## src/rtl/calc_cmd_driver.sv

```systemverilog
// Command-side driver for the calc accumulator: turns a requested 8-bit target into
// the shortest comA/comB sequence and tracks calc's value in a local shadow register.
module calc_cmd_driver (
  input  logic       clk,
  input  logic       rst,
  input  logic       start,
  input  logic [7:0] target,
  output logic       comA,
  output logic       comB,
  output logic       busy,
  output logic       done,
  output logic [7:0] shadow
);

  typedef enum logic [1:0] {IDLE, CLEAR, STEP, DONE} stateT;

  stateT      state;
  logic [7:0] tgt;
  logic       dirInc;

  logic [7:0] up;
  logic [7:0] down;
  logic [7:0] best;
  logic [8:0] clr;
  logic       upWins;
  logic [7:0] stepNext;

  // Path costs are evaluated against the live target so the choice is made on the accept edge.
  always_comb begin
    up       = target - shadow;
    down     = shadow - target;
    upWins   = (up <= down);
    best     = upWins ? up : down;
    clr      = {1'b0, target} + 9'd1;
    stepNext = dirInc ? shadow + 8'd1 : shadow - 8'd1;
  end

  always_ff @(posedge clk or posedge rst) begin
    if (rst) begin
      state  <= IDLE;
      tgt    <= 8'd0;
      dirInc <= 1'b1;
      shadow <= 8'd0;
      comA   <= 1'b0;
      comB   <= 1'b0;
      busy   <= 1'b0;
      done   <= 1'b0;
    end else begin
      case (state)
        IDLE: begin
          comA <= 1'b0;
          comB <= 1'b0;
          busy <= 1'b0;
          done <= 1'b0;
          if (start) begin
            tgt  <= target;
            busy <= 1'b1;
            if (target == shadow) begin
              state <= DONE;
              done  <= 1'b1;
            end else if (clr < {1'b0, best}) begin
              state <= CLEAR;
              comA  <= 1'b1;
              comB  <= 1'b1;
            end else begin
              state  <= STEP;
              dirInc <= upWins;
              comA   <= upWins;
              comB   <= ~upWins;
            end
          end
        end
        CLEAR: begin
          shadow <= 8'd0;
          if (tgt == 8'd0) begin
            state <= DONE;
            comA  <= 1'b0;
            comB  <= 1'b0;
            done  <= 1'b1;
          end else begin
            state  <= STEP;
            dirInc <= 1'b1;
            comA   <= 1'b1;
            comB   <= 1'b0;
          end
        end
        STEP: begin
          // Stop on the edge whose command lands calc exactly on the target.
          shadow <= stepNext;
          if (stepNext == tgt) begin
            state <= DONE;
            comA  <= 1'b0;
            comB  <= 1'b0;
            done  <= 1'b1;
          end
        end
        DONE: begin
          state <= IDLE;
          done  <= 1'b0;
          busy  <= 1'b0;
        end
        default: state <= IDLE;
      endcase
    end
  end

endmodule

```

## config.mk

```make
export PLATFORM = ihp-sg13g2
export DESIGN_NAME = calc_cmd_driver
export DESIGN_NICKNAME = d
export VERILOG_FILES = /design/src/rtl/calc_cmd_driver.sv
export SDC_FILE = /design/constraint.sdc
export NUM_CORES = 1
export LEC_CHECK = 0
export BUFFER_PORTS_ARGS = -buffer_cell sg13g2_buf_4
export CAP_MARGIN = 25
export CORE_ASPECT_RATIO = 1.5
export CORE_MARGIN = 20
export CORE_UTILIZATION = 60
export CTS_BUF_LIST = sg13g2_buf_8
export CTS_CLUSTER_DIAMETER = 60
export DETAILED_ROUTE_END_ITERATION = 8
export HOLD_SLACK_MARGIN = 0.1
export PLACE_DENSITY = 0.88
export SLEW_MARGIN = 25
export SYNTH_ARGS = -nofsm -noshare
export SYNTH_HDL_FRONTEND = slang
export SYNTH_SLANG_ARGS = --single-unit
```

## constraint.sdc

```tcl
create_clock -name clk -period 4.3 [get_ports clk]
set_input_delay 0.43 -clock clk [delete_from_list [all_inputs] [get_ports clk]]
set_output_delay 0.43 -clock clk [all_outputs]
set_load 0.05 [all_outputs]
```

==> results.rst, run 1 <==
.. list-table::
   :header-rows: 1

   * - Metric
     - Value
   * - Endpoint kind of the worst setup timing path
     - register
   * - Total of endpoints with negative setup slack in the final report
     - 0
   * - Worst reg2reg path startpoint
     - shadow[1]
   * - Pins Over Slew Limit
     - 0
   * - Cell with the largest stage delay on the worst path
     - mux2_1
   * - Final worst path period share
     - 0.641
   * - Capturing instance or port of the critical path
     - dirInc
   * - Total of warnings raised by yosys
     - 1
   * - Number of hold buffers added after cts
     - 0
   * - Placed Instances
     - 427
   * - Setup repair after global routing missed its margin
     - false
   * - P_int
     - 946 µW
   * - Total length of routed Metal3 wires
     - 3.97 mm
   * - Worst-margin pin slew
     - 0.463 ns
   * - Total vias in the final route
     - 3277
   * - Count of inserted tapcells
     - 0
   * - GR Overflow Total
     - 0
   * - Layout Area Growth over Synthesis
     - 5.00%
   * - Min Tclk post-route
     - 2.76 ns
   * - Metal2 wire length
     - 5.85 mm
   * - Longest Clk Path Bufs
     - 2
   * - Die X
     - 115 µm
   * - Core region area
     - 0.00816 mm²
   * - Number of distinct library cell variants in the gate-level netlist after synthesis
     - 34
   * - Cell count after synthesis
     - 412
   * - Nets@finish
     - 445
   * - Sequential cell area fraction in the yosys report
     - 0.223
   * - Max FO, Critical Path
     - 8
   * - Maximum number of pins on one net before global-route repair
     - 9
   * - Type of the worst setup path
     - in2reg
   * - Initial drt markers
     - 369
   * - Peak Freq
     - 363 MHz
   * - Wire length of the first global-routing pass
     - 18.3 mm
   * - Routed WL
     - 11.4 mm
   * - Number of max-fanout violations in the final report
     - 0
   * - Relative contribution of sequential cells to total power
     - 0.307
   * - Worst Clk Skew
     - 0.00147 ns
   * - Initial Utilization
     - 0.619
   * - Wire length on Metal4
     - 1.54 mm
   * - Highest metal layer used by the detailed router
     - Metal5
   * - Commonest cells after routing, fill and taps aside
     - nor2_1 (38), nand2_1 (37), o21ai_1 (35), buf_1 (31), a21oi_1 (24)
   * - Peak VDD IR
     - 0.00436 V
   * - Beginning of the critical path
     - target[3]
   * - Launch point of the worst hold path
     - tgt[2]
   * - GPL Wtd Cong
     - 0.514
   * - Capture point of the worst reg-to-reg path
     - dirInc
   * - Number of placed I/O pins
     - 23
   * - Hold Violations, Final
     - 0
   * - Input/output buffers
     - 22
   * - DRC violations left
     - 0
   * - Number of maximum-capacitance constraint violations
     - 0
   * - Number of detailed-route iterations in the first pass
     - 5
   * - Post-cts resize count
     - 0
   * - Data arrival time of the critical path
     - 2.78 ns
   * - Die Y-Extent
     - 152 µm
   * - Overall track demand over capacity in global routing
     - 0.0911
   * - Number of buffers inserted to repair setup after CTS
     - 0
   * - TritonCTS buffer count
     - 5
   * - Proportion of layout cells with a drive suffix above 1
     - 0.0831
   * - Antenna violation net count after detailed routing
     - 0
   * - Status
     - finished, final reports clean
   * - Slew margin rel.
     - 0.815
   * - Routed length per instance
     - 26.4 µm
   * - Setup_tns
     - 0 ns
   * - Worst hold path type
     - reg2reg
   * - Insertion delay of the later-clocked pin in the worst-skew pair
     - 0.14 ns
   * - Number of global-route vias before repair
     - 2891
   * - Delay contributed by the slowest stage of the critical path
     - 0.22 ns
   * - Total inserted antenna cells
     - 0
   * - Mean post-synth cell area
     - 12.3 µm²
   * - Critical path launch point type
     - input port
   * - Post-synthesis sequential element count
     - 23
   * - Clock sink total
     - 23
   * - Commonest non-fill, non-tap cell in the layout
     - nor2_1
   * - Total power
     - 1710 µW
   * - Htree depth
     - 2
   * - Leakage power
     - 0.204 µW
   * - Number of antenna violations at the first check in global routing
     - 0
   * - Placement Rows
     - 29
   * - Layout Cell Area excl Fill
     - 0.00530 mm²
   * - Switching component of the power
     - 760 µW
   * - Cell depth of the worst flop-to-flop path
     - 14
   * - Register clock-pin slew on the reported worst setup and hold paths
     - 0.03 ns
   * - Worst path cell trace
     - buf_4 > buf_1 > nand2b_2 > nand4_1 > or3_1 > a221oi_1 > nand2_1 > buf_1 > and4_1 > nor3_1 > mux2_1 > nor4_1 > a221oi_1 > nor2_1 > mux2_1
   * - Clock network fraction of design power
     - 0.083
   * - WP data required
     - 4.33 ns
   * - Die area
     - 0.0175 mm²
   * - Per-cell via count in the routed design
     - 7.57
   * - Syn nets
     - 423
   * - Post-Place Cell Area
     - 0.00518 mm²
   * - Post-synthesis instance area
     - 0.00505 mm²
   * - HPWL after detailed placement
     - 9.07 mm
   * - Root buf cell
     - buf_8
   * - Power per unit of standard cell area
     - 322 mW/mm²
   * - Logic gate share of total power
     - 0.610
   * - TritonCTS clock tree
     - done
   * - Final cell count without fillers
     - 433
   * - Setup slack of the most critical reg-to-reg path
     - 1.75 ns
   * - Switching Share
     - 0.446
registers in the layout, summed over array words and instances (netlist names):
| name | cells |
|---|---|
| state | 2 |
| shadow | 8 |
| done | 1 |
| dirInc | 1 |
| tgt | 8 |
| comA | 1 |
| comB | 1 |
| busy | 1 |
power by group through the flow:
stage,logic (µW),clock network [µW],registers [µW]
floorplan,781,0,548
global placement,995,0,520
detailed placement,1010,0,525
CTS,1030,140,522
global route,1130,148,535
finish,1040,141,524
cells by family after synthesis:
group,after synthesis,share of synthesized area
AND/OR/NAND/NOR,213,0.384
AO/OA/AOI/OAI,93,0.193
buffers and inverters,51,0.0963
flip-flops,23,0.223
XOR/XNOR,16,0.0460
multiplexers,16,0.0575
Yosys cell counts:
master     n  area (µm²)
buf_8      3        70.8
buf_16     1        45.4
nor2b_2    1        12.7
nand4_1   12         131
and2_1    13         118
nor2b_1   15         136
or4_1      5        72.6
nor2_2     1        10.9
a22oi_1   11         119
or3_1      2        25.4
inv_1     13        70.8
a21o_1     8         102
or2_1      4        36.3
a21oi_1   24         218
buf_4      6        87.1
nand3_1   17         154
and4_1     1        14.5
and3_1     2        25.4
nand2_2    4        43.5
buf_1     23         167
o21ai_1   35         318
a221oi_1  15         218
dfrbpq_1  23        1130
xnor2_1   14         203
nand2_1   37         269
nor2_1    38         276
nand2b_1  19         172
nand2b_2   3        43.5
buf_2      5        45.4
xor2_1     2        29.0
mux2_1    16         290
nor4_1    12         131
nand3b_1   6        76.2
nor3_1    21         191
through the flow:
step | setup slack, ns | util | hold slack, ns
global placement | 1.56 | 0.635 | 0.301
floorplan | 1.93 | - | 0.281
CTS | 1.60 | 0.650 | 0.326
finish | 1.54 | 0.650 | 0.322
detailed placement | 1.49 | 0.635 | 0.307
global route | 1.40 | 0.650 | 0.342
how the worst min path moves through the flow:
stage	endpoint	slack (ns)	cells past startpoint
global route	tgt[2]	0.34	2
floorplan	tgt[2]	0.28	2
detailed placement	tgt[2]	0.31	2
global placement	busy	0.30	2
CTS	tgt[2]	0.33	2
finish	tgt[2]	0.32	2
layer usage:
| layer | global-route usage | vias up |
|---|---|---|
| Metal4 | 0.0168 | 10 |
| Metal2 | 0.253 | 1476 |
| Metal5 | 0 | - |
| Metal1 | - | 1521 |
| Metal3 | 0.110 | 270 |
area by class of cell:
cell class | instances | area (µm²)
Clock inverter | 1 | 5.44
Clock buffer | 5 | 118
Multi-Input combinational cell | 338 | 3430
Fill cell | 443 | 2860
Inverter | 13 | 70.8
Timing Repair Buffer | 53 | 544
Sequential cell | 23 | 1130
critical path: cells and delay by family:
family | cells | cell delay (ns)
and+or+nand+nor | 8 | 1.25
muxes | 2 | 0.40
AOI/OAI and AO/OA | 2 | 0.34
buffers and inverters | 3 | 0.38
(Power assumes the default switching activity.)
==> run 2: changes to the inputs <==
Settings changed: ABC_AREA from default to 1, CORE_UTILIZATION 60 to 56.
Clock period 4.3 ns to 2.5 ns, I/O delays scaled along.
==> run 2 against run 1 <==
Compared with the run above: sequential cell count unchanged; first-iteration DRC count shrank 50%; synthesized area shrank 25%.
==> results.rst, run 2 <==
.. list-table::
   :header-rows: 1

   * - Metric
     - Value
   * - Status
     - finished, final reports clean
   * - Nets@finish
     - 370
   * - Die X
     - 107 µm
   * - Total of endpoints with negative setup slack in the final report
     - 0
   * - Worst reg2reg path startpoint
     - shadow[1]
   * - Global routing usage on Metal3
     - 0.0894
   * - P_int
     - 1480 µW
   * - Overall track demand over capacity in global routing
     - 0.0698
   * - Routed length per instance
     - 20.2 µm
   * - Min Tclk post-route
     - 2.15 ns
   * - Dominant register cell in the synthesized netlist
     - dfrbpq_1
   * - Input/output buffers
     - 22
   * - Post-synthesis sequential element count
     - 23
   * - Insertion delay of the later-clocked pin in the worst-skew pair
     - 0.14 ns
   * - Synth area leader
     - dfrbpq_1
   * - Root buf cell
     - buf_8
   * - Placement Rows
     - 25
   * - Top cell by count, worst path
     - nand2_2
   * - Total of warnings raised by yosys
     - 1
   * - Cell types with the highest counts after synthesis
     - nand2_1 (81), inv_1 (37), nor2_1 (31)
   * - Capture point of the worst reg-to-reg path
     - dirInc
   * - Switching Share
     - 0.443
   * - Number of distinct library cell variants in the gate-level netlist after synthesis
     - 28
   * - Global-route track usage on Metal2
     - 0.193
   * - Delay contributed by the slowest stage of the critical path
     - 0.26 ns
   * - Slew margin rel.
     - 0.886
   * - Core region area
     - 0.00631 mm²
   * - TritonCTS clock tree
     - done
   * - Total power
     - 2660 µW
   * - Worst hold-check slack
     - 0.292 ns
   * - Levels on crit path
     - 25
   * - Post-synthesis instance area
     - 0.00377 mm²
   * - GR Metal4 Demand/Resource
     - 0.00955
   * - Number of hold buffers added after cts
     - 0
   * - Beginning of the critical path
     - shadow[1]
   * - Cells taking the most area after synthesis
     - dfrbpq_1 (30%), nand2_1 (16%), xnor2_1 (7.7%)
   * - Worst Clk Skew
     - 0.00250 ns
   * - Peak Freq
     - 465 MHz
   * - Number of antenna violations at the first check in global routing
     - 0
   * - Clock network fraction of design power
     - 0.089
   * - Max FO, Critical Path
     - 8
   * - Most frequently used cell type in the post-synthesis netlist
     - nand2_1
   * - Relative contribution of sequential cells to total power
     - 0.328
   * - Wire length of the first global-routing pass
     - 11.6 mm
   * - Launch point of the worst hold path
     - done
   * - Type of the worst setup path
     - reg2reg
   * - Die area
     - 0.0150 mm²
   * - GR peak layer
     - Metal2
   * - Per-cell via count in the routed design
     - 5.97
   * - Hold Violations, Final
     - 0
   * - Total inserted antenna cells
     - 0
   * - Number of max-fanout violations in the final report
     - 0
   * - Final Worst Setup Slack
     - 0.350 ns
   * - Worst hold path type
     - reg2reg
   * - Capturing instance or port of the critical path
     - dirInc
   * - Fraction of synthesized cell area taken by the top area cell type
     - 0.299
   * - Number of global-route vias before repair
     - 1989
   * - Maximum number of pins on one net before global-route repair
     - 9
   * - Commonest non-fill, non-tap cell in the layout
     - nand2_1
   * - GR Overflow Total
     - 0
   * - Layout Area Growth over Synthesis
     - 12.5%
   * - Number of placed I/O pins
     - 23
   * - Routed WL
     - 7.22 mm
   * - Initial drt markers
     - 185
   * - Longest Clk Path Bufs
     - 2
   * - Setup repair after global routing missed its margin
     - false
   * - Final worst path period share
     - 0.860
   * - WP data required
     - 2.53 ns
   * - DRC violations left
     - 0
   * - HPWL after detailed placement
     - 6.16 mm
   * - Htree depth
     - 2
   * - Number of buffers inserted to repair setup after CTS
     - 0
   * - Data arrival time of the critical path
     - 2.18 ns
   * - Cell with the largest stage delay on the worst path
     - dfrbpq_1
   * - Leakage power
     - 0.151 µW
   * - Commonest cells after routing, fill and taps aside
     - nand2_1 (81), inv_1 (38), nor2_1 (31), o21ai_1 (26), dfrbpq_1 (23)
   * - GPL Wtd Cong
     - 0.515
   * - Clock sink total
     - 23
   * - Cell depth of the worst flop-to-flop path
     - 25
   * - Critical path launch point type
     - register
   * - Proportion of layout cells with a drive suffix above 1
     - 0.179
   * - Endpoint kind of the worst setup timing path
     - register
   * - Pins Over Slew Limit
     - 0
   * - Worst setup slack after placement
     - 0.364 ns
   * - Dominant delay contributor by cell family on the critical path
     - simple AND/OR/NAND/NOR gates
   * - Logic gate share of total power
     - 0.583
   * - Total vias in the final route
     - 2136
   * - Worst-margin pin slew
     - 0.285 ns
   * - Mean post-synth cell area
     - 11.6 µm²
   * - Top Registers
     - shadow (8), tgt (8), state (2)
   * - Cell count after synthesis
     - 326
   * - Count of inserted tapcells
     - 0
   * - Switching component of the power
     - 1180 µW
   * - Peak VDD IR
     - 0.00803 V
   * - Setup_tns
     - 0 ns
   * - Number of detailed-route iterations in the first pass
     - 4
   * - Die Y-Extent
     - 140 µm
   * - Post-cts resize count
     - 0
   * - Syn nets
     - 337
   * - Setup slack of the most critical reg-to-reg path
     - 0.35 ns
   * - Antenna violation net count after detailed routing
     - 0
   * - Total buffers and inverters traversed by the critical path
     - 1
   * - Number of maximum-capacitance constraint violations
     - 0
   * - Initial Utilization
     - 0.597
   * - Power per unit of standard cell area
     - 628 mW/mm²
   * - TritonCTS buffer count
     - 5
   * - Register clock-pin slew on the reported worst setup and hold paths
     - 0.03 ns
   * - Sequential cell area fraction in the yosys report
     - 0.299
run 2: layout make-up:
class	instances	area, µm²
Timing Repair Buffer	30	377
Clock buffer	5	118
Inverter	46	281
Fill cell	353	2070
Clock inverter	1	5.44
Sequential cell	23	1130
Multi-Input combinational cell	253	2330
run 2: power by group through the flow:
stage | sequential (µW) | combinational (µW) | clock (µW)
floorplan | 973 | 1070 | 0
global placement | 874 | 1500 | 0
detailed placement | 879 | 1540 | 0
CTS | 875 | 1550 | 241
global route | 894 | 1720 | 253
finish | 874 | 1550 | 238
run 2: cells by family after synthesis:
logic type                after synthesis  share of synthesized area
and+or+nand+nor                       174                      0.384
AOI/OAI and AO/OA                      52                      0.130
buffers and inverters                  50                     0.0829
xor gates and xnor gates               27                      0.104
DFF                                    23                      0.299
run 2: how the worst min path moves through the flow:
stage | end | cells after the start
6_report | done | 2
3_5_place_dp | done | 2
3_3_place_gp | done | 2
5_1_grt | tgt[6] | 3
2_1_floorplan | tgt[4] | 2
4_1_cts | done | 2
run 2: tightest hold or removal path, cell delays in order (launching register included):
cell and delay [ns]:
dfrbpq_1 0.18, a21oi_1 0.04, nor2b_1 0.03
run 2: metrics by stage:
stage,instances,instance area (µm²),util
final,358,4240,0.672
after global routing,358,4240,0.672
after CTS,358,4240,0.672
after detailed placement,352,4110,0.652
after global placement,352,4110,0.652
after floorplan,326,3770,-
run 2: metal layers:
metal	up-vias	routed length (µm)
Metal5	-	0
Metal4	0	597
Metal3	105	2600
Metal2	917	4020
Metal1	1114	-
